$ cat src/rtl/fpu_div_pkg.sv
// Shared definitions for the FDIV mantissa divider: FSM state encoding and default width.
package fpu_div_pkg;

    localparam int unsigned DIV_DEF_WIDTH = 24;

    typedef enum logic [1:0] {
        IDLE = 2'd0,
        ITER = 2'd1,
        FIX  = 2'd2,
        DONE = 2'd3
    } div_state_e;

endpackage

$ cat src/rtl/seq_div_nr_if.sv
// Start/busy/valid handshake bundle for seq_div_nr.
//   master: FPU control side (drives start + operands, observes status/results)
//   slave : divider side
interface seq_div_nr_if
    import fpu_div_pkg::*;
#(
    parameter int unsigned WIDTH = DIV_DEF_WIDTH
) ();

    logic             i_start;
    logic [WIDTH-1:0] i_dividend;
    logic [WIDTH-1:0] i_divisor;
    logic             o_busy;
    logic             o_valid;
    logic [WIDTH-1:0] o_quotient;
    logic [WIDTH-1:0] o_remainder;
    logic             o_div_zero;

    modport master (
        output i_start, i_dividend, i_divisor,
        input  o_busy, o_valid, o_quotient, o_remainder, o_div_zero
    );

    modport slave (
        input  i_start, i_dividend, i_divisor,
        output o_busy, o_valid, o_quotient, o_remainder, o_div_zero
    );

endinterface

$ cat src/rtl/addsub_nb.sv
// N-bit ripple add/subtract cell: sum = a + (b ^ {N{sub}}) + sub.
//   a, b : operands
//   sub  : 1 = subtract (inverts b and supplies the carry-in)
//   sum  : N-bit result, cout : carry out
module addsub_nb #(
    parameter int unsigned N = 8
) (
    input  logic [N-1:0] a,
    input  logic [N-1:0] b,
    input  logic         sub,
    output logic [N-1:0] sum,
    output logic         cout
);

    localparam int unsigned NW = N + 1;

    logic [N:0] full;

    always_comb begin
        full = NW'(a) + NW'(b ^ {N{sub}}) + NW'(sub);
    end

    assign sum  = full[N-1:0];
    assign cout = full[N];

endmodule

$ cat src/rtl/seq_div_nr.sv
// Multi-cycle unsigned non-restoring divider, one quotient bit per cycle.
//   i_clk   : clock, rising edge
//   i_rst_n : synchronous active-low reset
//   bus     : slave side of the start/busy/valid handshake (operands in, results out)
// Latency from accepted start to o_valid is WIDTH+2 cycles, or 1 cycle for a zero divisor.
module seq_div_nr
    import fpu_div_pkg::*;
#(
    parameter int unsigned WIDTH = DIV_DEF_WIDTH
) (
    input logic        i_clk,
    input logic        i_rst_n,
    seq_div_nr_if.slave bus
);

    localparam int unsigned RW = WIDTH + 1;
    localparam int unsigned CW = $clog2(WIDTH);

    div_state_e       state_q, state_d;
    logic [CW-1:0]    cnt_q, cnt_d;
    logic [RW-1:0]    r_q, r_d;
    logic [WIDTH-1:0] q_q, q_d;
    logic [WIDTH-1:0] d_q, d_d;
    logic [WIDTH-1:0] quo_q, quo_d;
    logic [WIDTH-1:0] rem_q, rem_d;
    logic             dz_q, dz_d;
    logic             busy_q, valid_q;

    logic [RW-1:0]    r_shift;
    logic [RW-1:0]    as_a, as_b, as_sum;
    logic             as_sub;
    logic             unused_cout;

    // Partial remainder shifted left with the next dividend bit from the top of Q
    assign r_shift = {r_q[WIDTH-1:0], q_q[WIDTH-1]};
    assign as_b    = {1'b0, d_q};

    // Single shared add/sub; the carry-out is meaningless in modulo-2^RW arithmetic
    addsub_nb #(.N(RW)) u_addsub (
        .a    (as_a),
        .b    (as_b),
        .sub  (as_sub),
        .sum  (as_sum),
        .cout (unused_cout)
    );

    // Next-state and datapath control
    always_comb begin
        state_d = state_q;
        cnt_d   = cnt_q;
        r_d     = r_q;
        q_d     = q_q;
        d_d     = d_q;
        quo_d   = quo_q;
        rem_d   = rem_q;
        dz_d    = dz_q;
        as_a    = r_shift;
        as_sub  = ~r_q[WIDTH];

        case (state_q)
            IDLE: begin
                if (bus.i_start) begin
                    d_d   = bus.i_divisor;
                    q_d   = bus.i_dividend;
                    r_d   = '0;
                    cnt_d = CW'(WIDTH - 1);
                    if (bus.i_divisor == '0) begin
                        dz_d    = 1'b1;
                        quo_d   = '1;
                        rem_d   = bus.i_dividend;
                        state_d = DONE;
                    end else begin
                        dz_d    = 1'b0;
                        state_d = ITER;
                    end
                end
            end
            ITER: begin
                // Subtract when the old remainder is non-negative, add otherwise
                r_d = as_sum;
                q_d = {q_q[WIDTH-2:0], ~as_sum[WIDTH]};
                if (cnt_q == '0) begin
                    state_d = FIX;
                end else begin
                    cnt_d = cnt_q - CW'(1);
                end
            end
            FIX: begin
                // Restore a negative final remainder by adding D back
                as_a   = r_q;
                as_sub = 1'b0;
                if (r_q[WIDTH]) begin
                    r_d = as_sum;
                end
                quo_d   = q_q;
                rem_d   = r_d[WIDTH-1:0];
                state_d = DONE;
            end
            DONE: begin
                state_d = IDLE;
            end
            default: begin
                state_d = IDLE;
            end
        endcase
    end

    // State, datapath and output registers
    always_ff @(posedge i_clk) begin
        if (!i_rst_n) begin
            state_q <= IDLE;
            cnt_q   <= '0;
            r_q     <= '0;
            q_q     <= '0;
            d_q     <= '0;
            quo_q   <= '0;
            rem_q   <= '0;
            dz_q    <= 1'b0;
            busy_q  <= 1'b0;
            valid_q <= 1'b0;
        end else begin
            state_q <= state_d;
            cnt_q   <= cnt_d;
            r_q     <= r_d;
            q_q     <= q_d;
            d_q     <= d_d;
            quo_q   <= quo_d;
            rem_q   <= rem_d;
            dz_q    <= dz_d;
            busy_q  <= (state_d != IDLE);
            valid_q <= (state_d == DONE);
        end
    end

    assign bus.o_busy      = busy_q;
    assign bus.o_valid     = valid_q;
    assign bus.o_quotient  = quo_q;
    assign bus.o_remainder = rem_q;
    assign bus.o_div_zero  = dz_q;

endmodule
$ cat src/flat_wrapper.sv
// flat-port wrapper written by rule: the top's interface ports become plain ports
module seq_div_nr_flat import fpu_div_pkg::*;
#(
    parameter int unsigned WIDTH = DIV_DEF_WIDTH
)
  (i_clk, i_rst_n, bus_i_start, bus_i_dividend, bus_i_divisor, bus_o_busy, bus_o_valid, bus_o_quotient, bus_o_remainder, bus_o_div_zero);
  seq_div_nr_if #(.WIDTH(WIDTH)) bus_i ();
  input logic i_clk;
  input logic i_rst_n;
  input wire logic [$bits(bus_i.i_start)-1:0] bus_i_start;
  input wire logic [$bits(bus_i.i_dividend)-1:0] bus_i_dividend;
  input wire logic [$bits(bus_i.i_divisor)-1:0] bus_i_divisor;
  output wire logic [$bits(bus_i.o_busy)-1:0] bus_o_busy;
  output wire logic [$bits(bus_i.o_valid)-1:0] bus_o_valid;
  output wire logic [$bits(bus_i.o_quotient)-1:0] bus_o_quotient;
  output wire logic [$bits(bus_i.o_remainder)-1:0] bus_o_remainder;
  output wire logic [$bits(bus_i.o_div_zero)-1:0] bus_o_div_zero;
  assign bus_i.i_start = bus_i_start;
  assign bus_i.i_dividend = bus_i_dividend;
  assign bus_i.i_divisor = bus_i_divisor;
  assign bus_o_busy = bus_i.o_busy;
  assign bus_o_valid = bus_i.o_valid;
  assign bus_o_quotient = bus_i.o_quotient;
  assign bus_o_remainder = bus_i.o_remainder;
  assign bus_o_div_zero = bus_i.o_div_zero;
  seq_div_nr #(.WIDTH(WIDTH)) u_core (.i_clk(i_clk), .i_rst_n(i_rst_n), .bus(bus_i));
endmodule
$ cat config.mk
export PLATFORM = asap7
export DESIGN_NAME = seq_div_nr_flat
export DESIGN_NICKNAME = d
export VERILOG_FILES = /design/src/rtl/fpu_div_pkg.sv /design/src/rtl/seq_div_nr_if.sv /design/src/rtl/addsub_nb.sv /design/src/rtl/seq_div_nr.sv /design/src/flat_wrapper.sv
export SDC_FILE = /design/constraint.sdc
export NUM_CORES = 1
export LEC_CHECK = 0
export BUFFER_PORTS_ARGS = -buffer_cell BUFx2_ASAP7_75t_R
export CORE_UTILIZATION = 38
export CORNER = TC
export DETAILED_ROUTE_END_ITERATION = 16
export MAX_ROUTING_LAYER = M5
export PLACE_DENSITY = 0.64
export SYNTH_ARGS = -nofsm -noshare
export SYNTH_HDL_FRONTEND = slang
export SYNTH_HIERARCHICAL = 1
export SYNTH_MINIMUM_KEEP_SIZE = 0
export SYNTH_SLANG_ARGS = --single-unit
$ cat constraint.sdc
# times in ps, capacitances in fF
create_clock -name i_clk -period 985 [get_ports i_clk]
set_clock_uncertainty 5 [all_clocks]
set_input_delay 98.5 -clock i_clk [delete_from_list [all_inputs] [get_ports i_clk]]
set_output_delay 98.5 -clock i_clk [all_outputs]
set_load 5 [all_outputs]
==> flow_summary.json, run 1 <==
{
  "synth_area_um2": 149,
  "cts_setup_buffers": 0,
  "routed_wirelength_mm": 3.38,
  "setup_slack_ps": 294,
  "timing.slew.headroom_pct": 29.3,
  "syn_nets": 1290,
  "diodes": 0,
  "fp.dieH_um": 21.8,
  "hold_buffers": 0,
  "ys_warn_count": 34,
  "clkSlewWorstSetupHoldPaths_ps": 16,
  "final_antenna_net_count": 0,
  "grt_pass1_wl_mm": 5.27,
  "portBuffers": 101,
  "rsz0062_at_grt": "false",
  "numCtsBuffers": 17,
  "firstDrtPassIters": 4,
  "status": "completed",
  "path_cells": "INVx3 > AND2x2 > BUFx3 > OA21x2 > XNOR2x2 > AND3x1 > AO21x1 > AO32x1 > AOI21x1 > OA21x2 > OA21x2 > XNOR2x2 > OR2x2 > AO211x2 > OA211x2 > AO22x2",
  "power_uw": 1190,
  "cts.sinks": 131,
  "endpoint_kind": "register",
  "cts_tree": "built",
  "ir_drop_v": 0.00259,
  "final_util_pct": 41.5,
  "fin_crit_sh_pct": 70.2,
  "worst_pin_slew_ps": 226,
  "io_pins": 102,
  "place_hpwl_mm": 2.43,
  "syn2layout_area_growth_pct": 8.14,
  "slowest_delay_ps": 67,
  "crit_required_ps": 1060,
  "num_vias": 11256,
  "path_common_cell": "OA21x2",
  "p_per_area_nw_per_um2": 7340,
  "clockRootBuffer": "BUFx4",
  "rows": 73,
  "min_period_ps": 691,
  "syn_inst": 1238,
  "finalSetupViolations": 0,
  "crit_family": "compound AO/OA/AOI/OAI gates",
  "setup_tns_ps": 0,
  "drc_errors": 0,
  "hold_viol": 0,
  "gp_congestion": 0.614,
  "cp-start-kind": "register",
  "initial_utilization_pct": 38.4,
  "grt-ovfl-total": 0,
  "ctsHtreeMaxLevel": 4,
  "worstSetupPathType": "reg -> reg",
  "post_cts_resized": 0,
  "cp_num_buf_inv": 2,
  "wl_per_cell_um": 2.36,
  "final_nets": 1326,
  "core_area_um2": 390,
  "drt_iter0_markers": 297,
  "cpMaxStageDelayCell": "BUFx3",
  "hold_path_class": "reg -> reg",
  "arrival_ps": 767,
  "max_freq_ghz": 1.45,
  "drv_cap": 0,
  "clk_latency_ps": 89,
  "grt_max_degree": 78,
  "path_max_fanout": 59,
  "drv_slew": 0,
  "power.leakage_uw": 0.140,
  "die_area_um2": 477,
  "fin_cells": 1433,
  "grt_usage_pct": 10.9,
  "drive_gt1_share_pct": 43.7,
  "clock_path_buffers": 2,
  "synth.avg_cell_area_um2": 0.121,
  "grt_pass1_vias": 10006,
  "placedCellCount": 1401,
  "die_w_um": 21.8,
  "viasPerCell": 7.85,
  "r2r_slack_ps": 294,
  "dp_slack_ps": 305
}
==> worst paths after layout <==
check | start | end | cells past startpoint
min reg2reg | u_core/q_q[14] | u_core/bus.o_quotient[14] | 1
max | u_core/state_q[1] | u_core/bus.o_remainder[19] | 16
min | u_core/q_q[14] | u_core/bus.o_quotient[14] | 1
max reg2reg | u_core/state_q[1] | u_core/bus.o_remainder[19] | 16
==> power breakdown <==
group	internal, µW	switching, µW
registers	200	15.6
logic	387	371
clock network	143	70.2
==> metrics by stage <==
stage               area [µm²]  hold slack, ps
floorplan                  149            51.4
global placement           155            52.4
detailed placement         155            52.4
CTS                        162            48.6
global route               162            49.5
finish                     162            46.4
==> per-layer routing <==
layer	wire length, µm	up-vias	GRT usage (%)
M7	0	-	-
M6	0	0	-
M5	56	0	1.35
M4	188	68	1.79
M3	1600	499	16.3
M2	1540	6249	21.4
M1	-	4440	-
==> layout by cell type, fill, tap and decap left out, types with 20 or more instances in the layout <==
cell      instances
AND2x2           39
AND3x1           40
AND4x1           29
AO211x2          24
AO21x1           85
AO221x1          33
AO22x2           20
AOI211x1         27
BUFx2           102
DFFHQNx1        128
INVx1           160
NAND2x1          50
OA211x2         107
OA21x2           62
OR2x2            81
OR3x1            82
XNOR2x2          59
==> state kept, by name, indices dropped and copies added, names as in the netlist, 2 cells and up <==
name	count
u_core/r_q	25
u_core/bus.o_quotient	24
u_core/bus.o_remainder	24
u_core/q_q	24
u_core/cnt_q	5
u_core/state_q	2
u_core/d_q	24
==> final cells by class <==
type                       instances  area, µm²
clock inverter                     3      0.335
inverter                         162       7.13
tie                                1     0.0437
fill                            1904        228
multi-input combinational        847       96.4
tap                              146       4.26
sequential                       131       38.2
clock buffer                      29       6.59
timing repair buffer             114       8.56
Power figures use the tool's default switching activity.
==> run 2: changes to the inputs <==
Clock period 985 ps to 680 ps, I/O delays scaled along.
==> run 2 against run 1 <==
  * Core utilization down 0.16 points
  * Cell area down 0.39%
  * Non-clock buffer count up 4
  * First-iteration DRC count up 1.0%
  * Critical endpoint is now u_core/bus.o_remainder[20]
==> flow_summary.json, run 2 (same netlist as run 1, synthesis figures left out) <==
{
  "rows": 73,
  "cts_tree": "built",
  "gp_congestion": 0.604,
  "placedCellCount": 1405,
  "numCtsBuffers": 17,
  "portBuffers": 101,
  "layout_common_cells": "INVx1, DFFHQNx1, OA211x2",
  "timing.slew.headroom_pct": 33.1,
  "post_cts_resized": 0,
  "m2_length_mm": 1.47,
  "drc_errors": 0,
  "diodes": 0,
  "wl_m4_um": 218,
  "cts_setup_buffers": 0,
  "dp_slack_ps": 88.5,
  "arrival_ps": 714,
  "regMostFlops": "u_core/r_q",
  "rsz0062_at_grt": "false",
  "clockPowerShare_pct": 15.8,
  "largest_register_ffs": 25,
  "grt_usage_pct": 10.9,
  "num_vias": 11175,
  "crit_required_ps": 754,
  "ir_drop_v": 0.00294,
  "hold_viol": 0,
  "grt_max_degree": 99,
  "worst_pin_slew_ps": 214,
  "grt_pass1_vias": 9989,
  "p_per_area_nw_per_um2": 10400,
  "worstSetupPathType": "reg -> reg",
  "ctsHtreeMaxLevel": 4,
  "comb_power_share_pct": 65.6,
  "min_period_ps": 640,
  "cp-start-kind": "register",
  "status": "completed",
  "final_util_pct": 41.3,
  "fin_cells": 1436,
  "power.internal_uw": 1010,
  "max_freq_ghz": 1.56,
  "viasPerCell": 7.78,
  "die_w_um": 21.8,
  "drt_iter0_markers": 300,
  "routed_wirelength_mm": 3.34,
  "path_max_fanout": 98,
  "grt_pass1_wl_mm": 5.20,
  "p_sw_uw": 663,
  "clockRootBuffer": "BUFx4",
  "wl_per_cell_um": 2.32,
  "clkSlewWorstSetupHoldPaths_ps": 16,
  "core_area_um2": 390,
  "clock_path_buffers": 2,
  "die_area_um2": 477,
  "drv_cap": 0,
  "final_nets": 1330,
  "initial_utilization_pct": 38.4,
  "firstDrtPassIters": 4,
  "final_antenna_net_count": 0,
  "place_hpwl_mm": 2.41,
  "final_common_cell": "INVx1",
  "drive_gt1_share_pct": 43.9,
  "cts.sinks": 131,
  "grt-ovfl-total": 0,
  "endpoint_kind": "register",
  "finalSetupViolations": 0,
  "fp.dieH_um": 21.8,
  "hold_buffers": 0,
  "syn2layout_area_growth_pct": 7.72,
  "drv_slew": 0,
  "fin_crit_sh_pct": 94.1,
  "io_pins": 102,
  "hold_path_class": "in -> reg",
  "seqPwrFrac_pct": 18.7,
  "swShare_pct": 39.5,
  "clk_latency_ps": 86,
  "m3WireLength_mm": 1.59,
  "setup_tns_ps": 0,
  "setup_slack_ps": 40.4,
  "power.leakage_uw": 0.139
}
[run 2: cell types whose count changed in the layout (fill, tap and decap cells not counted), sizes merged]
| cell | previous run | this run |
|---|---|---|
| INV | 165 | 170 |
| BUF | 143 | 141 |
[run 2: worst max-delay path, stage by stage (launching register included)]
cell and delay, ps:
DFFHQNx2 74, AND2x2 33, BUFx10 35, OA21x2 59, FAx1 47, NAND2x1 18
MAJx2 33, AO32x2 45, OA211x2 43, OAI21x1 18, AND2x2 23, XNOR2x2 36
OR2x2 24, AO211x2 25, OA211x2 35, AO22x2 27
[run 2: path summary, 6_finish.rpt]
path / from / endpoint / cells after the start / slack (ps)
max reg2reg: u_core/state_q[0] / u_core/bus.o_remainder[20] / 15 / 40
min reg2reg: u_core/q_q[14] / u_core/bus.o_quotient[14] / 1 / 48
max: u_core/state_q[0] / u_core/bus.o_remainder[20] / 15 / 40
min: bus_i_dividend[19] / u_core/bus.o_remainder[19] / 3 / 31
[run 2: routing by layer]
metal / track usage (%) / share of wire (%) / up-vias
M6: - / 0 / 0
M2: 21.0 / 44 / 6140
M5: 1.47 / 1.7 / 0
M3: 16.1 / 48 / 521
M4: 1.96 / 6.5 / 68
M7: - / 0 / -
M1: - / - / 4446
[run 2: area by class of cell]
cell class,count,area [µm²]
Tap cell,146,4.26
Multi-Input combinational cell,847,96.5
Tie cell,1,0.0437
Inverter,162,7.13
Sequential cell,131,38.2
Clock inverter,8,0.700
Fill cell,1943,229
Clock buffer,23,5.07
Timing Repair Buffer,118,9.03
[run 2: power groups by stage]
stage	Sequential (µW)	Clock (µW)	Combinational [µW]
finish	313	265	1100
detailed placement	320	0	1100
global route	315	274	1150
floorplan	316	0	1010
CTS	313	266	1100
global placement	320	0	1090
[run 2: metrics by stage]
stage	instance area (µm²)	total power (µW)	hold slack (ps)
after floorplan	150	1320	51.4
after global placement	155	1410	52.3
after detailed placement	155	1420	52.6
after CTS	161	1680	27.6
after global routing	161	1740	25.4
final	161	1680	31.0
==> run 3: changes to the inputs <==
Settings changed: PLACE_DENSITY 0.64 to 0.66.
Clock period 680 ps to 530 ps, I/O delays scaled along.
==> run 3 against run 2 <==
  * Die area stayed put
  * Critical endpoint is now u_core/bus.o_remainder[16]
  * The run now ends with negative setup slack unresolved
  * Clock power increased by 28%
  * Largest cell class unchanged
  * Combinational power is 48% higher
  * Sequential share of layout area down 1.6 points
  * Via count is 5.2% higher
  * Maximum frequency is 18% higher
  * Largest power group unchanged
==> flow_summary.json, run 3 (same netlist as run 1, synthesis figures left out) <==
{
  "regMostFlops": "u_core/r_q",
  "status": "complete, but fails checks",
  "numCtsBuffers": 17,
  "portBuffers": 101,
  "cts.sinks": 131,
  "worstSetupPathType": "reg -> reg",
  "largest_register_ffs": 25,
  "slowest_delay_ps": 73,
  "holdPathStages": 3,
  "wl_per_cell_um": 2.22,
  "ctsHtreeMaxLevel": 4,
  "place_hpwl_mm": 2.58,
  "diodes": 0,
  "drt_iter0_markers": 430,
  "drv_cap": 0,
  "violations": "negative setup slack",
  "crit_required_ps": 600,
  "power.leakage_uw": 0.157,
  "final_antenna_net_count": 0,
  "fin_crit_sh_pct": 102,
  "clkSlewWorstSetupHoldPaths_ps": 16,
  "layout_common_cells": "INVx1, DFFHQNx1, BUFx3",
  "setup_slack_ps": -11.3,
  "initial_utilization_pct": 38.4,
  "ir_drop_v": 0.00391,
  "final_common_cell": "INVx1",
  "postPlaceCellArea_um2": 165,
  "syn2layout_area_growth_pct": 15.4,
  "hold_path_class": "in -> reg",
  "grt_usage_pct": 11.3,
  "hp-start": "bus_i_dividend[1]",
  "finalSetupViolations": 10,
  "drv_slew": 0,
  "p_per_area_nw_per_um2": 13800,
  "die_w_um": 21.8,
  "drive_gt1_share_pct": 48.8,
  "grt-ovfl-total": 0,
  "finish.instance_area_um2": 172,
  "rr_worst_depth": 17,
  "grt_pass1_wl_mm": 5.42,
  "cpMaxStageDelayCell": "DFFHQNx2",
  "clk_latency_ps": 85,
  "viasPerCell": 7.56,
  "min_period_ps": 541,
  "register_area_um2": 38.2,
  "grt_max_degree": 103,
  "clockRootBuffer": "BUFx4",
  "timing.slew.headroom_pct": 26.1,
  "max_freq_ghz": 1.85,
  "gp_congestion": 0.632,
  "cts_tree": "built",
  "hold_path_end": "u_core/bus.o_remainder[1]",
  "path_cells": "INVx6 > AND2x4 > OA21x2 > AND2x2 > AO21x1 > FAx1 > NAND2x1 > MAJx2 > AO32x2 > OA211x2 > OA21x2 > NOR2x1 > XNOR2x2 > OR2x2 > AO211x2 > OA211x2 > AO22x2",
  "firstDrtPassIters": 4,
  "die_area_um2": 477,
  "core_area_um2": 390,
  "cp-start-kind": "register",
  "fin_cells": 1556,
  "final_nets": 1449,
  "r2r_slack_ps": -11,
  "worst_pin_slew_ps": 236,
  "placedCellCount": 1512,
  "rows": 73,
  "r2r_end": "u_core/bus.o_remainder[16]",
  "fp.dieH_um": 21.8,
  "rsz0062_at_grt": "true",
  "num_vias": 11756,
  "arrival_ps": 612,
  "fillers": 1945,
  "rr_startpoint": "u_core/state_q[1]",
  "endpoint_kind": "register",
  "io_pins": 102,
  "path_max_fanout": 4,
  "routed_wirelength_mm": 3.45,
  "multi_input_area_um2": 96.7,
  "clock_path_buffers": 2,
  "drc_errors": 0,
  "hold_viol": 0,
  "grt_pass1_vias": 10510
}
## run 3: cell types whose count changed in the layout (fill, tap and decap cells not counted), sizes merged
cell,change
BUF,+121
INV,-2
CKINVDC,+1
## run 3: per-stage QoR
step | util (%) | hold WS [ps] | setup slack [ps] | power (µW) | setup TNS, ps
2_1_floorplan | - | 51.4 | -94.4 | 1710 | -1146
3_3_place_gp | 42.4 | 52.4 | -5.04 | 2010 | -24.5
3_5_place_dp | 42.4 | 52.4 | -8.68 | 2020 | -56.7
4_1_cts | 44.1 | 0.905 | -10.1 | 2370 | -53.0
5_1_grt | 44.3 | 10.6 | -23.2 | 2460 | -196
6_report | 44.3 | 16.4 | -11.3 | 2370 | -71.9
## run 3: worst max path at each step
stage,from,to,slack [ps],cells after the start
2_1_floorplan,u_core/state_q[1],u_core/bus.o_remainder[16],-94,22
3_3_place_gp,u_core/state_q[1],u_core/bus.o_remainder[22],-5,17
3_5_place_dp,u_core/state_q[0],u_core/bus.o_remainder[22],-9,16
4_1_cts,u_core/state_q[0],u_core/bus.o_remainder[16],-10,16
5_1_grt,u_core/state_q[1],u_core/bus.o_remainder[19],-23,16
6_report,u_core/state_q[1],u_core/bus.o_remainder[16],-11,17
## run 3: what timing repair did
action                                  CTS  global route
hold buffers                              0             1
endpoints found under the setup margin    9            19
resized for setup                         1             4
setup buffers                             5             6
pin swaps                                 3            11
cloned                                    0             0
endpoints found under the hold margin     0             1
## run 3: layout make-up
cell class | instances | area share [%]
timing repair buffer | 237 | 11.7
multi-input combinational | 847 | 56.0
tap | 146 | 2.47
clock inverter | 7 | 0.490
sequential | 131 | 22.2
clock buffer | 25 | 2.97
tie | 1 | 0.0254
inverter | 162 | 4.18
## run 3: report_power, final
part / total (µW) / switching [µW] / internal (µW)
Combinational: 1630 / 737 / 897
Clock: 338 / 131 / 207
Sequential: 402 / 29.1 / 373
Total: 2370 / 897 / 1480
## run 3: worst max-delay path: cells and delay by family, from the launching register on
family | cells | cell delay (ps)
buffers and inverters | 1 | 11
AOI/OAI and AO/OA | 8 | 249
xor gates and xnor gates | 1 | 36
adders and majority gates | 2 | 62
and+or+nand+nor | 5 | 94
DFF | 1 | 73
## run 3: per-layer routing
metal | share of wire [%] | global-route usage (%) | vias to the layer above | wire length [µm]
M7 | 0 | - | - | 0
M6 | 0 | - | 0 | 0
M5 | 1.8 | 1.47 | 0 | 62
M4 | 7.7 | 2.03 | 70 | 266
M3 | 48 | 17.2 | 603 | 1650
M2 | 43 | 21.3 | 6398 | 1470
M1 | - | - | 4685 | -
